==> src/rtl/gearbox_pkg.sv <==
// Shared types, per-gear tables and lookup for the gearbox speed controller.
// Tables are indexed by 1-based gear; entry 0 is unused.
package gearbox_pkg;

    localparam int TBL_W     = 8;
    localparam int TBL_DEPTH = 8;

    typedef enum logic [0:0] {
        DRIVE = 1'b0,
        SHIFT = 1'b1
    } state_e;

    typedef struct packed {
        logic [TBL_W-1:0] accel;
        logic [TBL_W-1:0] brake;
        logic [TBL_W-1:0] up;
        logic [TBL_W-1:0] dn;
    } gear_params_t;

    localparam logic [TBL_W-1:0] ACCEL_TBL [TBL_DEPTH] =
        '{8'd0, 8'd5, 8'd3, 8'd2, 8'd1, 8'd1, 8'd1, 8'd1};
    localparam logic [TBL_W-1:0] BRAKE_TBL [TBL_DEPTH] =
        '{8'd0, 8'd3, 8'd2, 8'd2, 8'd1, 8'd1, 8'd1, 8'd1};
    // UP of the top gear and DN of gear 1 are never consulted.
    localparam logic [TBL_W-1:0] UP_TBL [TBL_DEPTH] =
        '{8'd0, 8'd40, 8'd60, 8'd80, 8'd90, 8'd95, 8'd98, 8'd0};
    localparam logic [TBL_W-1:0] DN_TBL [TBL_DEPTH] =
        '{8'd0, 8'd0, 8'd27, 8'd55, 8'd75, 8'd85, 8'd92, 8'd96};

    function automatic gear_params_t gear_lookup(input logic [2:0] g);
        gear_params_t p;
        p.accel = ACCEL_TBL[g];
        p.brake = BRAKE_TBL[g];
        p.up    = UP_TBL[g];
        p.dn    = DN_TBL[g];
        return p;
    endfunction

endpackage

==> src/rtl/gearbox_speed_step.sv <==
// Combinational saturating speed update: applies a signed delta to the speed
// and clamps the result to [0, cap] without wrap-around.
module speed_step
    import gearbox_pkg::*;
#(
    parameter int SPEED_W = 7
) (
    input  logic [SPEED_W-1:0]      i_speed,
    input  logic signed [TBL_W-1:0] i_delta,
    input  logic [SPEED_W-1:0]      i_cap,
    output logic [SPEED_W-1:0]      o_speed
);

    logic signed [TBL_W-1:0] w_neg;
    logic [TBL_W-1:0]        w_mag;
    logic [SPEED_W:0]        w_mag_ext;
    logic [SPEED_W:0]        w_sum;
    logic [SPEED_W:0]        w_diff;

    assign w_neg     = -i_delta;
    assign w_mag     = i_delta[TBL_W-1] ? w_neg : i_delta;
    assign w_mag_ext = (SPEED_W+1)'(w_mag);
    assign w_sum     = {1'b0, i_speed} + w_mag_ext;
    assign w_diff    = {1'b0, i_speed} - w_mag_ext;

    // Borrow shows up in the extra MSB; gas never pulls an over-cap speed down.
    always_comb begin
        o_speed = i_speed;
        if (i_delta[TBL_W-1]) begin
            if (w_diff[SPEED_W]) begin
                o_speed = {SPEED_W{1'b0}};
            end else begin
                o_speed = w_diff[SPEED_W-1:0];
            end
        end else if (w_sum > {1'b0, i_cap}) begin
            if (i_speed > i_cap) begin
                o_speed = i_speed;
            end else begin
                o_speed = i_cap;
            end
        end else begin
            o_speed = w_sum[SPEED_W-1:0];
        end
    end

endmodule

==> src/rtl/gearbox_speed_controller.sv <==
// Vehicle speed/gear controller: integrates pedals into a saturating speed and
// runs an N-speed gearbox (auto or manual) through a timed clutch state.
module gearbox_speed_controller
    import gearbox_pkg::*;
#(
    parameter int NUM_GEARS    = 4,
    parameter int SPEED_W      = 7,
    parameter int MAX_SPEED    = 100,
    parameter int SHIFT_CYCLES = 2,
    parameter int COAST_PERIOD = 8,
    parameter int GEAR_W       = $clog2(NUM_GEARS + 1)
) (
    input  logic               clock,
    input  logic               reset,
    input  logic               gas,
    input  logic               brake,
    input  logic               manual_mode,
    input  logic               shift_up_req,
    input  logic               shift_down_req,
    output logic [SPEED_W-1:0] speed,
    output logic [GEAR_W-1:0]  gear,
    output logic               shifting,
    output logic               shift_reject
);

    localparam int CMP_W   = (SPEED_W > TBL_W) ? SPEED_W : TBL_W;
    localparam int COAST_W = $clog2(COAST_PERIOD + 1);
    localparam int SCNT_W  = $clog2(SHIFT_CYCLES + 1);

    state_e              r_state,     w_state_nxt;
    logic [GEAR_W-1:0]   r_gear,      w_gear_nxt;
    logic [GEAR_W-1:0]   r_target,    w_target_nxt;
    logic [SPEED_W-1:0]  r_speed,     w_speed_nxt;
    logic [COAST_W-1:0]  r_coast_cnt, w_coast_nxt;
    logic [SCNT_W-1:0]   r_shift_cnt, w_shift_cnt_nxt;
    logic                r_shifting,  w_shifting_nxt;
    logic                r_reject,    w_reject_nxt;

    gear_params_t            w_cur;
    logic [2:0]              w_gidx;
    logic [2:0]              w_gidx_up;
    logic [2:0]              w_gidx_dn;
    logic [CMP_W-1:0]        w_speed_c;
    logic [CMP_W-1:0]        w_cap_c;
    logic [SPEED_W-1:0]      w_cap;
    logic                    w_top;
    logic                    w_up_room;
    logic                    w_dn_room;
    logic                    w_stall;
    logic                    w_auto_up;
    logic                    w_man_up_ok;
    logic                    w_man_dn_ok;
    logic                    w_coast_hit;
    logic signed [TBL_W-1:0] w_delta;
    logic [COAST_W-1:0]      w_coast_drive;
    logic [SPEED_W-1:0]      w_step_speed;
    logic                    w_take;
    logic                    w_take_up;

    assign w_gidx    = 3'(r_gear);
    assign w_gidx_up = w_gidx + 3'd1;
    assign w_gidx_dn = w_gidx - 3'd1;
    assign w_cur     = gear_lookup(w_gidx);
    assign w_speed_c = CMP_W'(r_speed);

    assign w_top       = (r_gear == GEAR_W'(NUM_GEARS));
    assign w_up_room   = (r_gear < GEAR_W'(NUM_GEARS));
    assign w_dn_room   = (r_gear > GEAR_W'(1));
    assign w_stall     = w_dn_room && (w_speed_c < CMP_W'(w_cur.dn));
    assign w_auto_up   = w_up_room && (w_speed_c >= CMP_W'(w_cur.up));
    assign w_man_up_ok = w_up_room && (w_speed_c >= CMP_W'(DN_TBL[w_gidx_up]));
    assign w_man_dn_ok = w_dn_room && (w_speed_c < CMP_W'(UP_TBL[w_gidx_dn]));
    assign w_coast_hit = (r_coast_cnt == COAST_W'(COAST_PERIOD - 1));

    // Manual mode below the top gear acts as a rev limiter at the up-shift point.
    always_comb begin
        w_cap_c = CMP_W'(MAX_SPEED);
        if (manual_mode && !w_top && (CMP_W'(w_cur.up) < CMP_W'(MAX_SPEED))) begin
            w_cap_c = CMP_W'(w_cur.up);
        end else begin
            w_cap_c = CMP_W'(MAX_SPEED);
        end
        w_cap = SPEED_W'(w_cap_c);
    end

    // Pedal decode into a speed delta, plus the coast counter advance.
    always_comb begin
        w_delta       = 8'sd0;
        w_coast_drive = {COAST_W{1'b0}};
        if (gas && !brake) begin
            w_delta = $signed(w_cur.accel);
        end else if (brake && !gas) begin
            w_delta = -$signed(w_cur.brake);
        end else if (gas && brake) begin
            w_delta = -8'sd1;
        end else if (w_coast_hit) begin
            w_delta = -8'sd1;
        end else begin
            w_coast_drive = r_coast_cnt + COAST_W'(1);
        end
    end

    speed_step #(
        .SPEED_W (SPEED_W)
    ) u_speed_step (
        .i_speed (r_speed),
        .i_delta (w_delta),
        .i_cap   (w_cap),
        .o_speed (w_step_speed)
    );

    // Next-state logic: shift decisions take priority over pedal updates.
    always_comb begin
        w_state_nxt     = r_state;
        w_gear_nxt      = r_gear;
        w_target_nxt    = r_target;
        w_speed_nxt     = r_speed;
        w_coast_nxt     = r_coast_cnt;
        w_shift_cnt_nxt = r_shift_cnt;
        w_shifting_nxt  = r_shifting;
        w_reject_nxt    = 1'b0;
        w_take          = 1'b0;
        w_take_up       = 1'b0;
        case (r_state)
            DRIVE: begin
                if (manual_mode) begin
                    if (w_stall) begin
                        w_take = 1'b1;
                    end else if (shift_up_req && shift_down_req) begin
                        w_reject_nxt = 1'b1;
                    end else if (shift_up_req) begin
                        w_take       = w_man_up_ok;
                        w_take_up    = w_man_up_ok;
                        w_reject_nxt = !w_man_up_ok;
                    end else if (shift_down_req) begin
                        w_take       = w_man_dn_ok;
                        w_reject_nxt = !w_man_dn_ok;
                    end else begin
                        w_take = 1'b0;
                    end
                end else if (w_auto_up) begin
                    w_take    = 1'b1;
                    w_take_up = 1'b1;
                end else begin
                    w_take = w_stall;
                end

                if (w_take) begin
                    w_state_nxt     = SHIFT;
                    w_shifting_nxt  = 1'b1;
                    w_shift_cnt_nxt = {SCNT_W{1'b0}};
                    if (w_take_up) begin
                        w_target_nxt = r_gear + GEAR_W'(1);
                    end else begin
                        w_target_nxt = r_gear - GEAR_W'(1);
                    end
                end else begin
                    w_speed_nxt = w_step_speed;
                    w_coast_nxt = w_coast_drive;
                end
            end
            SHIFT: begin
                w_reject_nxt = manual_mode && (shift_up_req || shift_down_req);
                if (r_shift_cnt == SCNT_W'(SHIFT_CYCLES - 1)) begin
                    w_state_nxt     = DRIVE;
                    w_gear_nxt      = r_target;
                    w_shifting_nxt  = 1'b0;
                    w_shift_cnt_nxt = {SCNT_W{1'b0}};
                end else begin
                    w_shift_cnt_nxt = r_shift_cnt + SCNT_W'(1);
                end
            end
            default: begin
                w_state_nxt    = DRIVE;
                w_shifting_nxt = 1'b0;
            end
        endcase
    end

    // State and datapath registers; reset mid-shift discards the target gear.
    always_ff @(posedge clock or posedge reset) begin
        if (reset) begin
            r_state     <= DRIVE;
            r_gear      <= GEAR_W'(1);
            r_target    <= GEAR_W'(1);
            r_speed     <= {SPEED_W{1'b0}};
            r_coast_cnt <= {COAST_W{1'b0}};
            r_shift_cnt <= {SCNT_W{1'b0}};
            r_shifting  <= 1'b0;
            r_reject    <= 1'b0;
        end else begin
            r_state     <= w_state_nxt;
            r_gear      <= w_gear_nxt;
            r_target    <= w_target_nxt;
            r_speed     <= w_speed_nxt;
            r_coast_cnt <= w_coast_nxt;
            r_shift_cnt <= w_shift_cnt_nxt;
            r_shifting  <= w_shifting_nxt;
            r_reject    <= w_reject_nxt;
        end
    end

    assign speed        = r_speed;
    assign gear         = r_gear;
    assign shifting     = r_shifting;
    assign shift_reject = r_reject;

endmodule

==> config.mk <==
export PLATFORM = ihp-sg13g2
export DESIGN_NAME = gearbox_speed_controller
export DESIGN_NICKNAME = d
export VERILOG_FILES = /design/src/rtl/gearbox_pkg.sv /design/src/rtl/gearbox_speed_step.sv /design/src/rtl/gearbox_speed_controller.sv
export SDC_FILE = /design/constraint.sdc
export NUM_CORES = 1
export LEC_CHECK = 0
export ABC_AREA = 1
export BUFFER_PORTS_ARGS = -buffer_cell sg13g2_buf_2
export CAP_MARGIN = 20
export CELL_PAD_IN_SITES_DETAIL_PLACEMENT = 0
export CELL_PAD_IN_SITES_GLOBAL_PLACEMENT = 2
export CORE_MARGIN = 25
export CORE_UTILIZATION = 39
export CTS_BUF_LIST = sg13g2_buf_16
export DETAILED_ROUTE_END_ITERATION = 7
export PLACE_DENSITY_LB_ADDON = 0.12
export SYNTH_ARGS = -nofsm -noshare
export SYNTH_HDL_FRONTEND = slang
export SYNTH_HIERARCHICAL = 1
export SYNTH_SLANG_ARGS = --single-unit
==> constraint.sdc <==
create_clock -name clock -period 7.7 [get_ports clock]
set_clock_uncertainty 0.05 [all_clocks]
set_input_delay 1.155 -clock clock [delete_from_list [all_inputs] [get_ports clock]]
set_output_delay 1.155 -clock clock [all_outputs]
set_load 0.01 [all_outputs]
# Yosys cells after proc, flatten, opt, wreduce, memory -nomap -nowiden
# Memories as Yosys holds them, arrays and structs flattened.
# Cells that the tools add are included.
totals:
  regBits: 22
  romBits: 384
  inputBits: 7
  out_inout_bits: 12
  elab_cells: 122
  n_memories: 6
classes:
  n_addsub: 8
  n_lt_le_gt_ge: 12
  eq_ne: 6
  mux: 55
  bitwise_logic: 5
  n_reduce_logical: 22
memory_table:
  columns: ["memory", "words", "word_bits", "rd", "rd_clocked_by_memory_dff", "write_ports", "line", "rtl"]
  rows:
  - ["(no name shown)", 8, 8, 1, 0, 0, "gearbox_speed_controller.sv:72", "assign w_man_dn_ok = w_dn_room && (w_speed_c < CMP_W'(UP_TBL[w_gidx_dn]));"]
  - ["(no name shown)", 8, 8, 1, 0, 0, "gearbox_speed_controller.sv:71", "assign w_man_up_ok = w_up_room && (w_speed_c >= CMP_W'(DN_TBL[w_gidx_up]));"]
  - ["(no name shown)", 8, 8, 1, 0, 0, "gearbox_pkg.sv:35", "p.dn = DN_TBL[g];"]
  - ["(no name shown)", 8, 8, 1, 0, 0, "gearbox_pkg.sv:34", "p.up = UP_TBL[g];"]
  - ["(no name shown)", 8, 8, 1, 0, 0, "gearbox_pkg.sv:33", "p.brake = BRAKE_TBL[g];"]
  - ["(no name shown)", 8, 8, 1, 0, 0, "gearbox_pkg.sv:32", "p.accel = ACCEL_TBL[g];"]
op_table:
  columns: ["cell", "count"]
  rows:
  - ["8-bit 2-to-1 mux", 17]
  - ["7-bit 2-to-1 mux", 5]
  - ["1-bit 2-to-1 mux", 22]
  - ["7-bit by 8-bit >= comparator with 1-bit output", 2]
  - ["7-bit by 8-bit < comparator with 1-bit output", 2]
  - ["4-bit 2-to-1 mux", 4]
  - ["8-bit negation", 2]
  - ["4-bit >= comparator, second input constant", 3]
  - ["3-bit inverter with 4-bit output", 3]
  - ["1-bit logical AND", 11]
  - ["7-bit by 8-bit adder with 8-bit output", 1]
  - ["8-bit by 7-bit greater-than comparator with 1-bit output", 1]
  - ["8-bit by 7-bit < comparator with 1-bit output, second input constant", 1]
  - ["2-bit AND reduction", 4]
  - ["7-bit by 8-bit subtractor with 8-bit output", 1]
  - ["7-bit greater-than comparator", 1]
  - ["1-bit case mux with 2 select lines", 3]
  - ["1-bit logical NOT", 5]
  - ["4-bit by 1-bit adder with 4-bit output, second input constant", 1]
  - ["4-bit by 3-bit == test with 1-bit output, second input constant", 1]
  - ["2-bit 2-to-1 mux", 2]
  - ["2-bit by 1-bit inequality test with 1-bit output, second input constant", 2]
  - ["2-bit case mux with 2 select lines", 1]
  - ["3-bit by 1-bit adder with 3-bit output, second input constant", 1]
  - ["other kinds (11)", 12]

# Logic depth before layout (Yosys ltp)
# Gate-level depths: netlist of run 1.
logic_depth:
  depth_word: 15
  mapped_depth: 27
  mapped_depth_nobuf: 27

# Modules after synthesis
# The synthesis of run 1 kept the hierarchy.
by_module_without_submodules:
  columns: ["module", "n_inst", "cells_each", "area_each_um2", "seq_area_each_um2"]
  rows:
  - ["gearbox_speed_controller", 1, 258, 3064.1, 1077.8]
  - ["speed_step", 1, 190, 1643.7, 0.0]

# Worst setup path after synthesis of run 1
# OpenSTA, ideal clock, no wires.
synth_path:
  path_kind: "in2reg"
  startpoint: "input gas"
  endpoint: "register r_speed[2] (netlist: speed[2])"
  setup_ps: 126
  t_arrival_ps: 3093
  required_ps: 7524
  slack_ps: 4431
  stages: 23
  n_path_buf: 0
  cell_sequence: "nor4_1 > nand2b_1 > o21ai_1 > inv_1 > nor2b_2 > xnor2_1 > xnor2_1 > o21ai_1 > nand2_2 > nand2_2 > nand2_2 > nand2_2 > nand2_2 > nand2_2 > nor2_2 > nor2_2 > nor2_2 > nand2_2 > nand2_1 > nand3_1 > nand2_1 > inv_1 > o21ai_1"
synth_via:
  elab_chain_cells: 10
  word_cells_on_any_way: 17
  cone_classes: "3 x add/sub; 1 x order compare; 1 x eq/ne; 7 x mux; 5 x reduce/logical"
synth_rtl:
  columns: ["element", "line", "rtl"]
  rows:
  - ["start, declared", "gearbox_speed_controller.sv:15", "input logic gas,"]
  - ["1-bit logical AND or 1-bit logical NOT (tied branches)", "gearbox_speed_controller.sv:94, gearbox_speed_controller.sv:92", null]
  - ["8-bit 2-to-1 mux or 1-bit logical AND (tied branches)", "gearbox_speed_controller.sv:94, gearbox_speed_controller.sv:92", null]
  - ["8-bit 2-to-1 mux", "gearbox_speed_controller.sv:92", "end else if (brake && !gas) begin"]
  - ["8-bit 2-to-1 mux (*)", "gearbox_speed_controller.sv:90", "if (gas && !brake) begin"]
  - ["net w_delta[3]", "gearbox_speed_controller.sv:54", "logic signed [TBL_W-1:0] w_delta;"]
  - ["8-bit negation", "gearbox_speed_step.sv:20", "assign w_neg = -i_delta;"]
  - ["8-bit 2-to-1 mux (*)", "gearbox_speed_step.sv:21", "assign w_mag = i_delta[TBL_W-1] ? w_neg : i_delta;"]
  - ["7-bit by 8-bit adder with 8-bit output", "gearbox_speed_step.sv:23", "assign w_sum = {1'b0, i_speed} + w_mag_ext;"]
  - ["8-bit by 7-bit greater-than comparator with 1-bit output", "gearbox_speed_step.sv:35", "end else if (w_sum > {1'b0, i_cap}) begin"]
  - ["7-bit 2-to-1 mux", "gearbox_speed_step.sv:35", null]
  - ["7-bit 2-to-1 mux (*)", "gearbox_speed_step.sv:29", "if (i_delta[TBL_W-1]) begin"]
  - ["net w_step_speed[2]", "gearbox_speed_controller.sv:56", "logic [SPEED_W-1:0] w_step_speed;"]
  - ["end signal, assigned", "gearbox_speed_controller.sv:186", "r_speed <= {SPEED_W{1'b0}};"]
  - ["end signal, assigned", "gearbox_speed_controller.sv:195", "r_speed <= w_speed_nxt;"]
  - ["end, declared", "gearbox_speed_controller.sv:33", "logic [SPEED_W-1:0] r_speed, w_speed_nxt;"]
# The timed path passes the listed nets; every way through them passes the cells marked *.
# A chain may end at the register's enable or synchronous reset.

# Final worst setup path of run 1
# Same ends and word-level chain as after synthesis.

==> impl_metrics.toml, run 1 <==
[cts]
tritoncts = "built"
clkLatencyLatePin_ns = 0.14
numCtsBuffers = 5
cts_hold_buf = 0
ctsResizeCount = 0
htree_num_levels = 2
cts-root-buf = "buf_16"
cts_setup_buffers = 0
path_clk_slew_ns = 0.02
ctsLongestPathBuffers = 2
clkSinkCount = 22

[yosys]
postSynthAreaPerCell_um2 = 10.51
synth-xor-area-share = 0.04317
synth_cells = 448
ys.flop_type = "dfrbpq_1"
synthMostInstantiatedCell = "nand2_1"
netlist_area_mm2 = 0.004708
synth.area.top_cells = "dfrbpq_1, nand2_1, nand3_1, o21ai_1, inv_1"
yosysTopAreaCell = "dfrbpq_1"
synth_compound_area_frac = 0.1772
synth_seq_cells = 22
synthSimpleGateAreaFrac = 0.4336
ys_warn_count = 4
yosysUniqueCellTypes = 27
synthTopCellsByCount = "nand2_1, inv_1, nand3_1"
synth_top_area_frac = 0.2289
synth_comb_area_leader = "simple AND/OR/NAND/NOR gates"
seq_area_frac_synth = 0.2289
syn_nets = 455
muxShareOfSynthArea = 0

[critical_path]
critical_path_required_ns = 7.65
ff2ff_setup_slack_ns = 4.59
critical-path-top-delay-family = "simple AND/OR/NAND/NOR gates"
cp.depth = 26
rr_endpoint = "speed[2]"
startpoint_type = "input pin"
worstSetupPathType = "in2reg"
path_buf_inv = 5
arrival_ns = 3.73
crit_path_top_delay_cell = "buf_1"
endpoint_kind = "register"
crit_top_cell = "nand2_2"
crit_path_max_fanout = 8
cpPeakStageDelay_ns = 0.18
r2r_cells = 26
r2r-start = "gear[0]"

[global_routing]
grtUsagemetal2 = 0.1396
grt_max_degree = 9
grt_busiest_layer = "Metal2"
grt-ovfl-total = 0
gr-usage-metal3 = 0.09858
groute.usage.overall = 0.05848
grt_pass1_wl_um = 17880
grt_use_metal4 = 0
antenna_found_initial = 0
grt_pass1_vias = 2982

[outcome]
status = "complete, no violations"

[route]
routed_wl_um = 10800
drcViolationCount = 0
drt_pre_antenna_iters = 4
vias = 2865
first_iter_violations = 168
postRouteAntennaNets = 0
viasPerCell = 5.907
avgRoutedWirePerCell_um = 22.27

[final_layout]
num_antenna_cells = 0
area_growth_pct = 7.977
fin_nets = 492
drive_gt1_frac = 0.1134

[place]
dp_hpwl_um = 8937
gp_congestion = 0.4594
place_ws_ns = 3.782
portBuffers = 18

[min_path]
hold_depth = 2
min_to = "r_shift_cnt[1]"
min_from = "r_shift_cnt[1]"
min_path_type = "reg2reg"

[die]
die_w_um = 159.9
fp-row-count = 28
start_util = 0.4083
die_h_um = 159.9
tap_cells = 0
die_area_mm2 = 0.02556
core-area_mm2 = 0.01153
ios = 19

[sta]
hold_violations = 0
setup_viol_count_final = 0
fin_crit_ns = 3.780
layout_setup_ws_ns = 3.920
max_clock_freq_mhz = 264.5
worstMarginPinSlew_ns = 0.4565
drv_slew = 0
relSlewSlack = 0.8179
setup_tns_ns = 0
rsz0062_at_grt = "no"
final.period_utilization = 0.4909
drv_fanout = 0

[pwr]
pwr_density_cell_mw_per_mm2 = 193.4
p_leak_nw = 409.4
ir_drop_uv = 4397

[job]
cap_violations = 0
[cells in the final DEF, fill, tap and decap left out, types with 2 or more instances in the layout]
cell / n
nand2_1: 127
inv_1: 64
nand3_1: 44
o21ai_1: 41
nor2_1: 32
a21oi_1: 23
dfrbpq_1: 22
buf_1: 21
buf_2: 18
a22oi_1: 16
nand2_2: 15
xnor2_1: 12
nor3_1: 8
nor2_2: 7
nand2b_1: 6
inv_2: 5
buf_16: 5
a21o_1: 4
nor2b_1: 3
nand4_1: 3
a21oi_2: 2
xor2_1: 2
[through the flow]
stage          hold WS [ns]  cells    util  power (W)  cell area (µm²)
2_1_floorplan        0.1963    448       -  0.0007180             4708
3_3_place_gp         0.2075    478  0.4202  0.0008527             4846
3_5_place_dp         0.2096    478  0.4202  0.0008497             4846
4_1_cts              0.2165    485  0.4408  0.0009878             5084
5_1_grt              0.2358    485  0.4408   0.001083             5084
6_report             0.2164    485  0.4408  0.0009832             5084
[worst max path at each step]
stage	start	to	slack, ns
floorplan	gas	speed[2]	4.43
global placement	gas	speed[4]	3.78
detailed placement	gas	speed[6]	3.78
CTS	gas	speed[6]	3.92
global route	gas	speed[6]	3.53
finish	gas	speed[2]	3.92
[sequential cells by signal, summed over array words and instances, names as in the netlist]
signal        flops
shift_reject      1
r_shift_cnt       2
r_target          3
speed             7
gear              3
r_coast_cnt       4
shifting          1
r_state           1
[worst min-delay path, stage by stage, from the launching register on]
cell	delay, ns
dfrbpq_1	0.17
inv_1	0.03
a21oi_1	0.03
[cell type report]
cell class | instances | area (µm²)
inverters | 67 | 373.8
multi-input cells | 350 | 3079
flip-flops and latches | 22 | 1078
fillers | 812 | 6448
clock inverters | 2 | 10.89
clock buffers | 5 | 226.8
repair buffers | 39 | 315.7
[cell families after synthesis]
logic type | after synthesis
AOI/OAI and AO/OA | 86
xor gates and xnor gates | 14
buffers and inverters | 76
DFF | 22
and+or+nand+nor | 250
[layer usage]
layer | wire, µm | up-vias
Metal5 | 0 | -
Metal4 | 158 | 0
Metal3 | 5093 | 27
Metal2 | 5550 | 1304
Metal1 | - | 1534
[power by group]
group          switching, W  internal [W]  total, W
combinational      0.000402      0.000204  0.000607
clock             0.0000388     0.0000953  0.000134
sequential        0.0000260      0.000216  0.000242
total              0.000467      0.000516  0.000983
Power figures use the tool's default switching activity.
==> run 2, diff against run 1 <==
--- a/config.mk
+++ b/config.mk
@@ -11,7 +11,7 @@
 export CELL_PAD_IN_SITES_DETAIL_PLACEMENT = 0
 export CELL_PAD_IN_SITES_GLOBAL_PLACEMENT = 2
 export CORE_MARGIN = 25
-export CORE_UTILIZATION = 39
+export CORE_UTILIZATION = 37
 export CTS_BUF_LIST = sg13g2_buf_16
 export DETAILED_ROUTE_END_ITERATION = 7
 export PLACE_DENSITY_LB_ADDON = 0.12
==> constraint.sdc (replaced) <==
create_clock -name clock -period 3.5 [get_ports clock]
set_clock_uncertainty 0.05 [all_clocks]
set_input_delay 0.525 -clock clock [delete_from_list [all_inputs] [get_ports clock]]
set_output_delay 0.525 -clock clock [all_outputs]
set_load 0.01 [all_outputs]
==> impl_metrics.toml, run 2 (same netlist as run 1, synthesis figures left out) <==
[critical_path]
crit_top_cell = "nand2_2"
ff2ff_setup_slack_ns = 0.47
critical-path-top-delay-family = "simple AND/OR/NAND/NOR gates"
cp.depth = 26
worstSetupPathType = "in2reg"
arrival_ns = 3.15
r2r_cells = 25
crit_path_top_delay_cell = "o21ai_1"
endpoint_kind = "register"
path_buf_inv = 3
critical_path_required_ns = 3.45
crit_path_max_fanout = 8
cpPeakStageDelay_ns = 0.31
startpoint_type = "input pin"

[sta]
holdWs_ns = 0.2141
max_clock_freq_mhz = 312.6
fin_crit_ns = 3.199
setup_tns_ns = 0
worstMarginPinSlew_ns = 0.4685
hold_violations = 0
rsz0062_at_grt = "no"
drv_fanout = 0
final.period_utilization = 0.9139
relSlewSlack = 0.8132
drv_slew = 0
setup_viol_count_final = 0

[final_layout]
num_antenna_cells = 0
drive_gt1_frac = 0.1132
final_common_cell = "nand2_1"
fin_nets = 493
area_growth_pct = 8.131
largest_reg_flops = 7
most-common-layout-cells = "nand2_1, inv_1, nand3_1, o21ai_1, nor2_1"
n_fill_cell = 851

[route]
first_iter_violations = 184
vias = 2908
drcViolationCount = 0
routed_wl_um = 10800
wl_metal4_um = 220
route.metal3.wl_um = 5331
postRouteAntennaNets = 0
viasPerCell = 5.984
avgRoutedWirePerCell_um = 22.22
wl_metal2_um = 5234
drt_pre_antenna_iters = 4

[pwr]
combPwrFrac = 0.615
ir_drop_uv = 4105
p_sw_frac = 0.4743
p_leak_nw = 461.3
net-switching-power_w = 0.001025
seqPwrFrac = 0.249
intPower_w = 0.001135
p_clk_frac = 0.136
pwr_density_cell_mw_per_mm2 = 424.4

[die]
ios = 19
die_area_mm2 = 0.02651
die_h_um = 162.8
die_w_um = 162.8
start_util = 0.3824
fp-row-count = 29
tap_cells = 0
core-area_mm2 = 0.01231

[global_routing]
antenna_found_initial = 0
grt_pass1_wl_um = 17750
grt-ovfl-total = 0
grt_pass1_vias = 2988
grt_max_degree = 9
groute.usage.overall = 0.05760

[min_path]
hold_depth = 2
min_path_type = "reg2reg"

[cts]
cts_hold_buf = 0
cts_setup_buffers = 0
numCtsBuffers = 5
clkLatencyLatePin_ns = 0.14
ctsLongestPathBuffers = 2
tritoncts = "built"
clkSinkCount = 22
htree_num_levels = 2
cts-root-buf = "buf_16"
ctsResizeCount = 0
path_clk_slew_ns = 0.02

[job]
cap_violations = 0

[place]
gp_congestion = 0.4719
dp_hpwl_um = 8865
portBuffers = 18

[outcome]
status = "complete, no violations"
[run 2: changes by cell type in the layout (fill, tap and decap cells not counted), sizes merged]
cell,delta
buf,+1
[run 2: worst paths after layout]
check | startpoint | to
worst max-delay path | brake | speed[5]
worst min-delay path | r_shift_cnt[1] | r_shift_cnt[1]
worst max register to register | gear[1] | speed[5]
worst min register to register | r_shift_cnt[1] | r_shift_cnt[1]
max in group asynchronous | reset | r_coast_cnt[3]
min in group asynchronous | reset | shift_reject
[run 2: power by group through the flow]
stage | sequential (W) | clock (W) | combinational, W
2_1_floorplan | 0.000548 | 0 | 0.00103
3_3_place_gp | 0.000544 | 0 | 0.00135
3_5_place_dp | 0.000544 | 0 | 0.00133
4_1_cts | 0.000541 | 0.000298 | 0.00134
5_1_grt | 0.000550 | 0.000307 | 0.00153
6_report | 0.000538 | 0.000293 | 0.00133
[run 2: worst reg2reg max path, stage delays in order, from the launching register on]
cell      delay [ns]
dfrbpq_1        0.25
buf_1           0.18
inv_2           0.13
nor2_1          0.12
inv_1           0.05
o21ai_1         0.20
nor2_2          0.09
nor2b_2         0.08
xnor2_1         0.16
xnor2_1         0.24
o21ai_1         0.14
nand2_2         0.07
nand2_2         0.06
nand2_2         0.06
nand2_2         0.05
nand2_2         0.06
nand2_2         0.07
nor2_2          0.07
nor2_2          0.04
nor2_2          0.19
nand2_2         0.20
nand2_1         0.06
nand3_1         0.07
nand2_1         0.05
inv_1           0.03
o21ai_1         0.10
[run 2: layout make-up]
type                       count  area, µm²  share of cell area
inverter                      67      373.8             0.07341
sequential                    22       1078              0.2117
clock buffer                   5      226.8             0.04455
clock inverter                 2      10.89            0.002138
multi-input combinational    350       3079              0.6048
timing repair buffer          40      323.0             0.06344
[run 2: metrics by stage]
step	cell area, µm²	utilization	std cells	power (W)	setup WS, ns
2_1_floorplan	4708	-	448	0.001580	0.8608
3_3_place_gp	4854	0.3942	479	0.001893	0.1577
3_5_place_dp	4854	0.3942	479	0.001876	0.2109
4_1_cts	5091	0.4135	486	0.002178	0.3525
5_1_grt	5091	0.4135	486	0.002389	0.009293
6_report	5091	0.4135	486	0.002161	0.3014
[run 2: per-layer routing]
layer,part of all wire,track usage
Metal5,0.00093,0
Metal2,0.48,0.1326
Metal3,0.49,0.1009
Metal4,0.020,0
==> run 3, diff against run 2 <==
--- a/config.mk
+++ b/config.mk
@@ -5,13 +5,12 @@
 export SDC_FILE = /design/constraint.sdc
 export NUM_CORES = 1
 export LEC_CHECK = 0
-export ABC_AREA = 1
 export BUFFER_PORTS_ARGS = -buffer_cell sg13g2_buf_2
 export CAP_MARGIN = 20
 export CELL_PAD_IN_SITES_DETAIL_PLACEMENT = 0
 export CELL_PAD_IN_SITES_GLOBAL_PLACEMENT = 2
 export CORE_MARGIN = 25
-export CORE_UTILIZATION = 37
+export CORE_UTILIZATION = 40
 export CTS_BUF_LIST = sg13g2_buf_16
 export DETAILED_ROUTE_END_ITERATION = 7
 export PLACE_DENSITY_LB_ADDON = 0.12
==> impl_metrics.toml, run 3 <==
[pwr]
p_sw_frac = 0.4465
intPower_w = 0.001478
p_clk_frac = 0.110
seqPwrFrac = 0.209
net-switching-power_w = 0.001193
ir_drop_uv = 7589
pwr_density_cell_mw_per_mm2 = 432.0
p_leak_nw = 511.4
combPwrFrac = 0.681

[final_layout]
fin_util = 0.4397
fin_nets = 535
num_antenna_cells = 0
n_fill_cell = 928
drive_gt1_frac = 0.08902
largest_reg_flops = 7
area_growth_pct = 5.839
most-common-layout-cells = "o21ai_1, buf_1, nand2_1, nand3_1, nor2_1"
final_area_mm2 = 0.006183
final_common_cell = "o21ai_1"

[critical_path]
worstSetupPathType = "in2reg"
cpPeakStageDelay_ns = 0.24
arrival_ns = 3.22
startpoint_type = "input pin"
critical-path-top-delay-family = "compound AO/OA/AOI/OAI gates"
crit_path_max_fanout = 8
worstPathCellList = "buf_2, nor2_1, a21oi_1, nor2_1, nor2_1, a22oi_1, buf_1, or3_1, a221oi_1, nand2_1, a221oi_1, a221oi_1, buf_1, a21oi_1, o21ai_1, a221oi_1, buf_2, mux2_1, a21o_1, mux2_1"
path_buf_inv = 4
crit_top_cell = "a221oi_1"
critical_path_required_ns = 3.47
crit_path_top_delay_cell = "a221oi_1"
endpoint_kind = "register"

[sta]
max_clock_freq_mhz = 307.8
relSlewSlack = 0.7992
final.period_utilization = 0.9283
drv_fanout = 0
fin_crit_ns = 3.249
holdWs_ns = 0.2145
hold_violations = 0
setup_tns_ns = 0
layout_setup_ws_ns = 0.2508
worstMarginPinSlew_ns = 0.5036
setup_viol_count_final = 0
drv_slew = 0
rsz0062_at_grt = "no"

[yosys]
yosysUniqueCellTypes = 41
postSynthAreaPerCell_um2 = 12.20
synth_seq_cells = 22
ys.flop_type = "dfrbpq_1"
synthTopCellsByCount = "o21ai_1, nand2_1, nand3_1"
synth_top_area_frac = 0.1845
synthMostInstantiatedCell = "o21ai_1"
yosysTopAreaCell = "dfrbpq_1"
seq_area_frac_synth = 0.1845
netlist_area_mm2 = 0.005842
synth_cells = 479
synth.area.top_cells = "dfrbpq_1, o21ai_1, mux2_1, nand2_1, a221oi_1"
syn_nets = 486
ys_warn_count = 4

[route]
drcViolationCount = 0
avgRoutedWirePerCell_um = 24.46
postRouteAntennaNets = 0
wl_metal2_um = 7271
wl_metal4_um = 222
route.metal3.wl_um = 5419
viasPerCell = 6.557
vias = 3462
first_iter_violations = 226
drt_pre_antenna_iters = 4
routed_wl_um = 12910

[die]
start_util = 0.4155
die_w_um = 170.9
fp-row-count = 31
die_h_um = 170.9
core-area_mm2 = 0.01406
die_area_mm2 = 0.02919
ios = 19
tap_cells = 0

[cts]
clkLatencyLatePin_ns = 0.13
path_clk_slew_ns = 0.02
cts-root-buf = "buf_16"
cts_hold_buf = 0
tritoncts = "built"
ctsLongestPathBuffers = 2
numCtsBuffers = 5
clkSinkCount = 22
htree_num_levels = 2

[global_routing]
groute.usage.overall = 0.06006
grt_max_degree = 9
grt_pass1_wl_um = 20840
grt-ovfl-total = 0
antenna_found_initial = 0
grt_pass1_vias = 3391

[place]
gp_congestion = 0.4785
dp_hpwl_um = 10460
portBuffers = 18
place_area_mm2 = 0.005937
place_ws_ns = 0.06790

[outcome]
status = "complete, no violations"

[min_path]
min_path_type = "reg2reg"

[job]
cap_violations = 0
==> run 3: cells by family (layout without fill, tap and decap cells) <==
kind of cell / after synthesis / in the layout / synth area share
compound gates: 141 / 141 / 0.2546
xor+xnor: 19 / 19 / 0.04721
buf+inv: 63 / 112 / 0.1115
flops: 22 / 22 / 0.1845
mux: 22 / 22 / 0.07268
simple gates: 212 / 212 / 0.3295
==> run 3: path summary, 6_finish.rpt <==
check | startpoint | to | slack, ns | cells past startpoint
setup / recovery | gas | speed[1] | 0.25 | 20
setup reg to reg | gear[1] | speed[1] | 0.33 | 20
hold / removal | r_coast_cnt[3] | r_coast_cnt[3] | 0.21 | 2
min in group asynchronous | reset | r_shift_cnt[0] | 0.71 | 2
max in group asynchronous | reset | speed[0] | 2.37 | 3
hold reg to reg | r_coast_cnt[3] | r_coast_cnt[3] | 0.21 | 2
==> run 3: per-stage QoR <==
step	std cells	power, W
after floorplan	479	0.002050
after global placement	520	0.002368
after detailed placement	520	0.002371
after CTS	527	0.002674
after global routing	528	0.002908
final	528	0.002671
==> run 3: worst min-delay path, cell delays in order (launching register included) <==
cell and delay (ns):
dfrbpq_1 0.17, inv_1 0.03, a21oi_1 0.03
==> run 3: layout make-up <==
| class | count | area, µm² | area share |
|---|---|---|---|
| multi-input cells | 394 | 4113 | 0.6652 |
| flip-flops and latches | 22 | 1078 | 0.1743 |
| repair buffers | 75 | 586.1 | 0.09478 |
| clock buffers | 5 | 226.8 | 0.03668 |
| inverters | 30 | 168.7 | 0.02729 |
| clock inverters | 2 | 10.89 | 0.001761 |
==> run 3: metal layers <==
metal | global-route usage | vias to the layer above | part of all wire
Metal3 | 0.08852 | 53 | 0.42
Metal2 | 0.1599 | 1596 | 0.56
Metal1 | - | 1813 | -
Metal5 | 0 | - | 0
Metal4 | 0 | 0 | 0.017
==> run 3: repair_timing <==
action	in CTS	in global routing
gates resized for setup	0	1
endpoints found under the setup margin	0	7
setup buffers	0	1
==> run 3: power groups by stage <==
| stage | logic [W] | registers, W | clock network (W) |
|---|---|---|---|
| after floorplan | 0.00149 | 0.000565 | 0 |
| after global placement | 0.00181 | 0.000559 | 0 |
| after detailed placement | 0.00181 | 0.000560 | 0 |
| after CTS | 0.00182 | 0.000558 | 0.000297 |
| after global routing | 0.00203 | 0.000568 | 0.000307 |
| final | 0.00182 | 0.000558 | 0.000294 |
